<file path="src/rtl/logic_unit_seq.sv">
// logic_unit_seq: multi-cycle AND/OR/XOR/NOR unit, SLICE bits per cycle, start/busy/done handshake.
// Optional zero flag output enabled by defining LOGIC_ZERO_FLAG_EN.
`default_nettype none

module logic_unit_seq #(
    parameter int WIDTH = 32,
    parameter int SLICE = 8
) (
    input  logic             clk,
    input  logic             reset,
    input  logic             start,
    input  logic [1:0]       op,
    input  logic [WIDTH-1:0] a,
    input  logic [WIDTH-1:0] b,
    output logic             busy,
    output logic             done,
    output logic [WIDTH-1:0] res
`ifdef LOGIC_ZERO_FLAG_EN
    ,
    output logic             zero
`endif
);

    localparam int NS = WIDTH / SLICE;
    localparam int CW = (NS > 1) ? $clog2(NS) : 1;
    localparam logic [CW-1:0] LAST_CNT = CW'(NS - 1);

    localparam logic [1:0] S_IDLE = 2'd0;
    localparam logic [1:0] S_RUN  = 2'd1;
    localparam logic [1:0] S_DONE = 2'd2;

    localparam logic [1:0] OP_AND = 2'b00;
    localparam logic [1:0] OP_OR  = 2'b01;
    localparam logic [1:0] OP_XOR = 2'b10;

    logic [1:0]       state;
    logic [1:0]       next_state;
    logic [CW-1:0]    cnt;
    logic [WIDTH-1:0] a_lat;
    logic [WIDTH-1:0] b_lat;
    logic [1:0]       op_lat;
    logic             accept;
    logic             last_slice;
    logic [SLICE-1:0] a_cur;
    logic [SLICE-1:0] b_cur;
    logic [SLICE-1:0] f_cur;
    logic [WIDTH-1:0] res_next;

    // A request is taken in IDLE and also in DONE, so back-to-back ops lose no cycle.
    assign accept     = start && (state != S_RUN);
    assign last_slice = (state == S_RUN) && (cnt == LAST_CNT);

    always_ff @(posedge clk) begin
        if (reset) begin
            state <= S_IDLE;
        end else begin
            state <= next_state;
        end
    end

    always_comb begin
        next_state = state;
        case (state)
            S_IDLE: begin
                if (start) begin
                    next_state = S_RUN;
                end
            end
            S_RUN: begin
                if (cnt == LAST_CNT) begin
                    next_state = S_DONE;
                end
            end
            S_DONE: begin
                next_state = start ? S_RUN : S_IDLE;
            end
            default: begin
                next_state = S_IDLE;
            end
        endcase
    end

    always_comb begin
        busy = (state == S_RUN);
        done = (state == S_DONE);
    end

    always_comb begin
        a_cur = '0;
        b_cur = '0;
        for (int i = 0; i < NS; i++) begin
            if (cnt == CW'(i)) begin
                a_cur = a_lat[i*SLICE +: SLICE];
                b_cur = b_lat[i*SLICE +: SLICE];
            end
        end
    end

    always_comb begin
        case (op_lat)
            OP_AND:  f_cur = a_cur & b_cur;
            OP_OR:   f_cur = a_cur | b_cur;
            OP_XOR:  f_cur = a_cur ^ b_cur;
            default: f_cur = ~(a_cur | b_cur);
        endcase
    end

    always_comb begin
        res_next = res;
        for (int i = 0; i < NS; i++) begin
            if (cnt == CW'(i)) begin
                res_next[i*SLICE +: SLICE] = f_cur;
            end
        end
    end

    always_ff @(posedge clk) begin
        if (reset) begin
            cnt    <= '0;
            a_lat  <= '0;
            b_lat  <= '0;
            op_lat <= '0;
            res    <= '0;
        end else if (accept) begin
            cnt    <= '0;
            a_lat  <= a;
            b_lat  <= b;
            op_lat <= op;
            res    <= '0;
        end else if (state == S_RUN) begin
            res <= res_next;
            cnt <= (cnt == LAST_CNT) ? '0 : cnt + CW'(1);
        end
    end

`ifdef LOGIC_ZERO_FLAG_EN
    // Judged on the final result, which includes the slice written on this same edge.
    always_ff @(posedge clk) begin
        if (reset) begin
            zero <= 1'b0;
        end else if (last_slice) begin
            zero <= (res_next == '0);
        end
    end
`else
    // Without the zero flag the final-slice strobe has no consumer.
    logic unused_last_slice;
    assign unused_last_slice = last_slice;
`endif

endmodule

`default_nettype wire

</file>
<file path="config.mk">
export PLATFORM = ihp-sg13g2
export DESIGN_NAME = logic_unit_seq
export DESIGN_NICKNAME = d
export VERILOG_FILES = /design/src/rtl/logic_unit_seq.sv
export SDC_FILE = /design/constraint.sdc
export NUM_CORES = 1
export LEC_CHECK = 0
export CORE_ASPECT_RATIO = 0.5
export CORE_UTILIZATION = 63
export CTS_CLUSTER_DIAMETER = 30
export CTS_CLUSTER_SIZE = 7
export DETAILED_ROUTE_END_ITERATION = 6
export DONT_BUFFER_PORTS = 1
export PLACE_DENSITY = 0.83
export SLEW_MARGIN = 0
export SYNTH_ARGS = -nofsm -noshare
export SYNTH_HDL_FRONTEND = slang
export SYNTH_SLANG_ARGS = --single-unit
</file>
<file path="constraint.sdc">
create_clock -name clk -period 1.6 [get_ports clk]
set_input_delay 0 -clock clk [delete_from_list [all_inputs] [get_ports clk]]
set_output_delay 0 -clock clk [all_outputs]
set_load 0.1 [all_outputs]
</file>
==> impl_metrics.toml, run 1 <==
[logic_synthesis]
netlist.area_leader.share_pct = 47.7
yosysMostFrequentCell = "nand2_1"
synth_common_cells = "nand2_1, dfrbpq_1, a21oi_1"
syn_area_um2 = 10500
ys_types = 28
avgSynthCellArea_um2 = 15.9
synth_cells = 657
ys_seq_area_share_pct = 47.7
synth_seq_cells = 102
synth_flop_cell = "dfrbpq_1"
yosys_warnings = 1
synth_top_area_cell = "dfrbpq_1"
synthTopCellsByArea = "dfrbpq_1, nand2_1, a21oi_1"

[floorplan]
taps = 0
core_um2 = 15800
num_rows = 23
fp.dieH_um = 126
ios = 103
initial_core_util_pct = 66.2
die_w_um = 217
dieArea_um2 = 27400

[status]
violations = "max-fanout violations"
outcome = "finished, violations left"

[route]
route.detailed.drc = 0
initialDrtViolationCount = 611
via_count = 6110
wl_per_cell_um = 31.8
drt_first_pass_iters = 5
viasPerCell = 6.58
ant_nets = 0
wl_um = 29600

[critical_path]
crit_end = "res[1]"
reg2reg_from = "cnt[1]"
cp_num_cells = 9
reg2reg_slack_ns = 0.07
crit_top_cell = "buf_2"
crit_required_ns = 1.76
path_cells = "buf_4 > buf_2 > buf_2 > nor2b_1 > a22oi_1 > a21oi_1 > a221oi_1 > buf_2 > o21ai_1"
path_max_fanout = 8
crit_family = "buffers and inverters"
critPathKind = "flop to flop"
r2r_end = "res[1]"
max_stage_delay_ns = 0.21
end_kind = "flop"
path_buf_inv = 4
reg2reg_depth = 9
cp.arrival_ns = 1.69
startpoint_type = "flop"
cpMaxStageDelayCell = "dfrbpq_1"
startpoint = "cnt[1]"

[sta]
clock_skew_ns = 0.00649
timing.fmax_mhz = 652
fin_crit_ns = 1.53
tightestPinTransition_ns = 0.446
hold_violations = 0
relSlewSlack_pct = 82.2
min_period_over_period_pct = 95.9
drv_fanout = 1
drv_slew = 0
setup_viol = 0
setup_ws_ns = 0.0660

[clock_tree]
clk_pin_slew_worst_paths_ns = 0.03
ctsRootBufferMaster = "buf_8"
clkSinkCount = 102
h-tree-depth = 4
clkLatencyLatePin_ns = 0.30
cts_made_buffers = 17
cts_tree = "done"
cts_buffer_depth = 2

[placement]
gp_congestion = 0.534
io_buffer_count = 0
dp_slack_ns = 0.141
hpwl_um = 17800

[grt]
grt_usage_pct = 14.0
grt_pass1_wl_um = 43000
grt_pass1_vias = 5809
antenna_found_initial = 0
grt_start_max_net_pins = 60
grt-ovfl-total = 0

[worst_hold_path]
min_path_type = "input pin to flop"

[layout]
drive_gt1_share_pct = 5.81
antenna-diode-count = 0
area_delta_synth_final_pct = 30.9
layout.nets = 990
fin_util_pct = 86.6

[power_and_ir_drop]
cellLeakagePower_nw = 250
power_density_nw_per_um2 = 492
max-vdd-ir-drop_mv = 7.63

[run]
drv_cap = 0
metal layers:
layer   GRT usage (%)  vias up  wire [µm]
Metal5         0.0628        -        196
Metal4           1.90       21       3030
Metal3           21.3      463      13100
Metal2           34.5     2865      13200
Metal1              -     2761          -
placed cells by master, fill, tap and decap left out:
cell	Yosys	routed
buf_1	24	89
xnor2_1	8	8
mux2_1	14	14
dlygate4sd3_1	0	85
and2_1	11	10
nand2_2	0	1
a21oi_1	77	77
nand2b_2	0	1
buf_16	2	16
a22oi_1	9	9
nand2_1	182	181
dfrbpq_1	102	102
nor2_1	21	21
mux4_1	8	8
nor2b_1	19	19
mux2_2	10	10
buf_8	7	5
xor2_1	8	8
nor2_2	1	1
nand2b_1	11	10
a221oi_1	18	18
tiehi	1	102
nor3_1	16	16
or2_1	1	1
buf_4	4	3
nand3_1	33	33
buf_2	13	13
nor3_2	1	1
inv_1	13	23
nor4_2	2	2
o21ai_1	41	41
and2_2	0	1
logic make-up (layout without fill, tap and decap cells):
logic type	count (synthesis)	after routing	synth area share, %
muxes	32	32	7.24
and+or+nand+nor	298	298	22.6
other	1	102	0.0693
DFF	102	102	47.7
xor gates and xnor gates	16	16	2.22
AOI/OAI and AO/OA	145	145	13.7
buffers and inverters	63	234	6.46
power by group:
group          internal [mW]  switching, mW
registers               3.58         0.0734
clock network           1.52          0.808
logic                  0.327          0.436
total                   5.42           1.32
registers in the layout, summed over array words and instances, names as in the netlist:
| signal | cells |
|---|---|
| a_lat | 32 |
| b_lat | 32 |
| cnt | 2 |
| op_lat | 2 |
| res | 32 |
| state | 2 |
worst min path at each step:
stage,end,slack [ns],cells after the start,startpoint
2_1_floorplan,a_lat[0],0.11,2,a[0]
3_3_place_gp,b_lat[27],0.11,2,b[27]
3_5_place_dp,a_lat[29],0.11,2,a[29]
4_1_cts,a_lat[30],0.01,3,start
5_1_grt,res[31],0.05,5,reset
6_report,res[31],0.05,5,reset
what timing repair did:
action                                  CTS  global route
endpoints found under the setup margin    0            21
hold buffers                             84             2
resized for setup                         0             9
setup buffers                             0             6
hold endpoints to repair                 80             2
layout make-up:
type / count / area (µm²)
Multi-Input combinational cell: 491 / 4800
Clock inverter: 10 / 54.4
Timing Repair Buffer: 194 / 2290
Fill cell: 482 / 2110
Sequential cell: 102 / 5000
Inverter: 13 / 70.8
Clock buffer: 17 / 749
Tie cell: 102 / 740
tightest hold or removal path, stage by stage:
cell     delay, ns
a21oi_1       0.03
nor2b_1       0.08
buf_1         0.12
nand2_1       0.06
o21ai_1       0.04
through the flow:
step                      power (mW)  hold slack, ns  setup TNS [ns]  std cells  area [µm²]
after floorplan                 4.09           0.106               0        758       11200
after global placement          4.18           0.108               0        800       11300
after detailed placement        4.20           0.108               0        800       11300
after CTS                       6.62          0.0130               0        911       13500
after global routing            6.89          0.0456        -0.00666        929       13700
final                           6.74          0.0504               0        929       13700
No activity file was read; power rests on OpenSTA's default activity.
==> inputs of run 2 (changes only) <==
- CORE_MARGIN: unset -> 22
==> run 2 against run 1 <==
Cell area grew 3.2%. Hold slack got worse by 0.017 ns. Critical path type unchanged. Largest cell class unchanged. Routed wire length increased by 29%. The flow finishes with violations (max-fanout violations, negative setup slack). Critical endpoint is now res[27]. Sequential share of layout area down 1.1 points.
==> impl_metrics.toml, run 2 (synthesis results as in run 1) <==
[sta]
setup_viol = 13
tightestPinTransition_ns = 0.437
setup-tns-final_ns = -1.04
hold_violations = 0
drv_fanout = 1
clock_skew_ns = 0.0102
min_period_over_period_pct = 109
hold-worst-slack_ns = 0.0334
drv_slew = 0
setup_ws_ns = -0.138
timing.fmax_mhz = 575
fin_crit_ns = 1.74
relSlewSlack_pct = 82.6

[power_and_ir_drop]
cellLeakagePower_nw = 252
max-vdd-ir-drop_mv = 6.49
power_density_nw_per_um2 = 491
finalPower_mw = 6.94

[critical_path]
crit_required_ns = 1.76
reg2reg_from = "cnt[1]"
startpoint = "cnt[1]"
path_cells = "buf_2 > buf_2 > nor2b_1 > a22oi_1 > a21oi_1 > a221oi_1 > o21ai_1"
cp.arrival_ns = 1.90
end_kind = "flop"
crit_family = "compound AO/OA/AOI/OAI gates"
startpoint_type = "flop"
cpMaxStageDelayCell = "a221oi_1"
path_max_fanout = 8
r2r_end = "res[27]"
critPathKind = "flop to flop"
reg2reg_depth = 7
reg2reg_slack_ns = -0.14
path_buf_inv = 2
max_stage_delay_ns = 0.36
crit_end = "res[27]"
crit_top_cell = "buf_2"
cp_num_cells = 7

[floorplan]
die_w_um = 226
taps = 0
fp.dieH_um = 135
initial_core_util_pct = 66.2
ios = 103
dieArea_um2 = 30600
num_rows = 23
core_um2 = 15800

[clock_tree]
cts_buffer_depth = 2
clkLatencyLatePin_ns = 0.31
cts_made_buffers = 17
cts_tree = "done"
clkSinkCount = 102
clk_pin_slew_worst_paths_ns = 0.03
ctsRootBufferMaster = "buf_8"
h-tree-depth = 4

[grt]
grt_start_max_net_pins = 51
grt_usage_pct = 14.5
grt-ovfl-total = 0
grt_pass1_wl_um = 49000
antenna_found_initial = 0
grt_pass1_vias = 6351

[layout]
area_delta_synth_final_pct = 35.0
final_common_cell = "nand2_1"
antenna-diode-count = 0
final_cell_mix = "nand2_1, dlygate4sd3_1, tiehi"
drive_gt1_share_pct = 5.74
layout.nets = 1019
largestRegisters = "a_lat: 32 flops, b_lat: 32 flops, res: 32 flops"
fin_util_pct = 89.4

[route]
via_count = 7053
viasPerCell = 7.36
initialDrtViolationCount = 1206
wl_per_cell_um = 39.8
drt_first_pass_iters = 5
wl_um = 38200
ant_nets = 0
route.detailed.drc = 0

[placement]
hpwl_um = 18400
io_buffer_count = 0
gp_congestion = 0.545

[status]
violations = "max-fanout violations, negative setup slack"
outcome = "finished, violations left"

[worst_hold_path]
min_path_type = "input pin to flop"

[run]
drv_cap = 0
-- run 2: changes by cell type in the layout (fill, tap and decap cells not counted), sizes merged --
cell,delta
dlygate4sd3,+28
buf,+1
-- run 2: what timing repair did --
action                                  in CTS  in global routing
endpoints found under the setup margin       4                 63
pin swaps                                    1                  6
resized for setup                            0                 11
hold buffers                               113                  0
hold endpoints to repair                    80                  0
cloned                                       0                  0
setup buffers                                1                  9
-- run 2: worst min path at each step --
stage | startpoint | end | depth (start not counted)
floorplan | a[0] | a_lat[0] | 2
global placement | a[31] | a_lat[31] | 2
detailed placement | op[1] | op_lat[1] | 2
CTS | start | res[20] | 4
global route | start | res[1] | 4
finish | reset | res[20] | 4
-- run 2: per-layer routing --
metal   wire, µm  track usage [%]  share of wire (%)
Metal2     14400             35.9                 38
Metal3     15700             21.9                 41
Metal4      7400             2.24                 19
Metal5       605           0.0906                1.6
-- run 2: per-stage QoR --
stage / setup WS (ns) / instances / cell area [µm²]
after global routing: -0.147 / 958 / 14100
after CTS: 0.0658 / 945 / 14000
after global placement: 0.143 / 804 / 11400
after detailed placement: 0.0324 / 804 / 11400
final: -0.138 / 958 / 14100
after floorplan: 0.332 / 758 / 11200
-- run 2: report_power, final --
group | internal [mW] | switching (mW)
Sequential | 3.58 | 0.0881
Combinational | 0.367 | 0.510
Clock | 1.52 | 0.876
Total | 5.47 | 1.47
-- run 2: tightest hold or removal path: stages --
cell	delay [ns]
a221oi_1	0.03
buf_1	0.16
nand2_1	0.07
o21ai_1	0.04
-- run 2: final cells by class --
cell class	instances	area, µm²
inverter	13	70.8
timing repair buffer	223	2730
sequential	102	5000
multi-input combinational	491	4800
clock buffer	17	749
fill	364	1680
clock inverter	10	54.4
tie	102	740
==> inputs of run 3 (changes only) <==
- REMOVE_ABC_BUFFERS: unset -> 1
==> run 3 against run 2 <==
The flow finishes with violations (negative hold slack, max-fanout violations). Non-clock buffer count is 44 lower. Clock power down 2%. Sequential share of layout area rose by 1.6 points. First-iteration DRC count down 58%. Setup slack better by 0.22 ns. Die area is the same. Global-route usage down 2.3 points. Total power down 3.0%.
==> impl_metrics.toml, run 3 (synthesis results as in run 1) <==
[sta]
tightestPinTransition_ns = 0.453
hold-worst-slack_ns = -0.0142
timing.fmax_mhz = 659
drv_slew = 0
drv_fanout = 1
fin_crit_ns = 1.52
setup-tns-final_ns = 0
min_period_over_period_pct = 94.9
setup_viol = 0
clock_skew_ns = 0.00349
hold_violations = 3
grt_setup_unrepaired = "no"
relSlewSlack_pct = 81.9

[placement]
dpl_cell_area_um2 = 11300
io_buffer_count = 0
hpwl_um = 17800
gp_congestion = 0.547

[critical_path]
startpoint_type = "flop"
max_stage_delay_ns = 0.38
reg2reg_depth = 7
cp.arrival_ns = 1.68
crit_end = "res[14]"
reg2reg_from = "cnt[1]"
startpoint = "cnt[1]"
r2r_end = "res[14]"
cpMaxStageDelayCell = "a221oi_1"
end_kind = "flop"
crit_required_ns = 1.76
path_cells = "buf_8 > buf_4 > mux2_1 > xnor2_1 > nand2_1 > a221oi_1 > o21ai_1"
critPathKind = "flop to flop"
path_max_fanout = 8
reg2reg_slack_ns = 0.08

[floorplan]
taps = 0
initial_core_util_pct = 66.2
core_um2 = 15800
ios = 103
die_w_um = 226
num_rows = 23
dieArea_um2 = 30600
fp.dieH_um = 135

[clock_tree]
postCtsSetupBuffers = 0
clk_pin_slew_worst_paths_ns = 0.03
ctsRootBufferMaster = "buf_8"
cts_buffer_depth = 2
clkSinkCount = 102
cts_made_buffers = 17
cts_tree = "done"
clkLatencyLatePin_ns = 0.30
h-tree-depth = 4

[grt]
grt-ovfl-total = 0
grt_pass1_vias = 5781
antenna_found_initial = 0
grt_usage_pct = 12.2
grt_start_max_net_pins = 56
grt_pass1_wl_um = 42000

[route]
viasPerCell = 6.62
drt_first_pass_iters = 4
ant_nets = 0
via_count = 6055
route.detailed.drc = 0
wl_per_cell_um = 32.3
initialDrtViolationCount = 509
wl_um = 29500

[status]
outcome = "finished, violations left"
violations = "negative hold slack, max-fanout violations"

[power_and_ir_drop]
p_switching_mw = 1.33
max-vdd-ir-drop_mv = 8.09
cellLeakagePower_nw = 258
power.internal_mw = 5.41
power_density_nw_per_um2 = 498
swShare_pct = 19.7
seq_power_share_pct = 54.1
p_clk_share_pct = 34.7
p_comb_share_pct = 11.2

[layout]
antenna-diode-count = 0
area_delta_synth_final_pct = 29.2
design_area_um2 = 13500
drive_gt1_share_pct = 5.47
layout.nets = 975
largestRegisters = "a_lat: 32 flops, b_lat: 32 flops, res: 32 flops"
final_common_cell = "nand2_1"
final_cell_mix = "nand2_1, dfrbpq_1, tiehi"

[worst_hold_path]
min_path_type = "input pin to flop"

[run]
drv_cap = 0
[run 3: per-stage QoR]
step	hold slack, ns	setup WS (ns)	utilization, %	total power [mW]	instances
floorplan	0.0527	-0.194	-	4.04	708
global placement	0.0859	0.187	71.7	4.19	800
detailed placement	0.0882	0.141	71.7	4.21	800
CTS	0.0113	0.0178	84.9	6.65	905
global route	0.0230	0.0105	85.5	6.88	914
finish	-0.0142	0.0814	85.5	6.73	914
[run 3: final cells by class]
cell class | count | area [µm²]
Clock buffer | 17 | 749
Multi-Input combinational cell | 491 | 4800
Timing Repair Buffer | 179 | 2120
Clock inverter | 10 | 54.4
Inverter | 13 | 70.8
Tie cell | 102 | 740
Sequential cell | 102 | 5000
Fill cell | 506 | 2290
[run 3: metal layers]
layer / part of all wire [%] / vias up / track usage (%) / wire, µm
Metal5: 0.82 / - / 0.0680 / 242
Metal4: 11 / 25 / 1.11 / 3180
Metal3: 43 / 463 / 18.7 / 12700
Metal2: 45 / 2842 / 30.4 / 13400
Metal1: - / 2725 / - / -
[run 3: timing repair]
item,CTS,global route
endpoints found under the setup margin,0,30
endpoints found under the hold margin,78,0
hold buffers,78,0
gates resized for setup,0,12
[run 3: how the worst min path moves through the flow]
stage / from / to / slack, ns / depth (start not counted)
after global routing: reset / res[0] / 0.02 / 4
after detailed placement: reset / a_lat[4] / 0.09 / 1
after floorplan: reset / a_lat[0] / 0.05 / 1
after global placement: reset / a_lat[4] / 0.09 / 1
final: reset / res[7] / -0.01 / 4
after CTS: reset / res[22] / 0.01 / 4
[run 3: worst max-delay path: cells and delay by family, from the launching register on]
kind | cells | cell delay (ns)
AND/OR/NAND/NOR | 1 | 0.07
AO/OA/AOI/OAI | 2 | 0.53
XOR/XNOR | 1 | 0.08
multiplexers | 1 | 0.18
buffers and inverters | 2 | 0.25
flip-flops | 1 | 0.26
[run 3: power groups by stage]
stage	clock (mW)	sequential, mW	combinational (mW)
6_report	2.34	3.65	0.753
5_1_grt	2.43	3.65	0.799
4_1_cts	2.32	3.64	0.685
3_5_place_dp	0	3.67	0.541
3_3_place_gp	0	3.66	0.524
2_1_floorplan	0	3.68	0.360
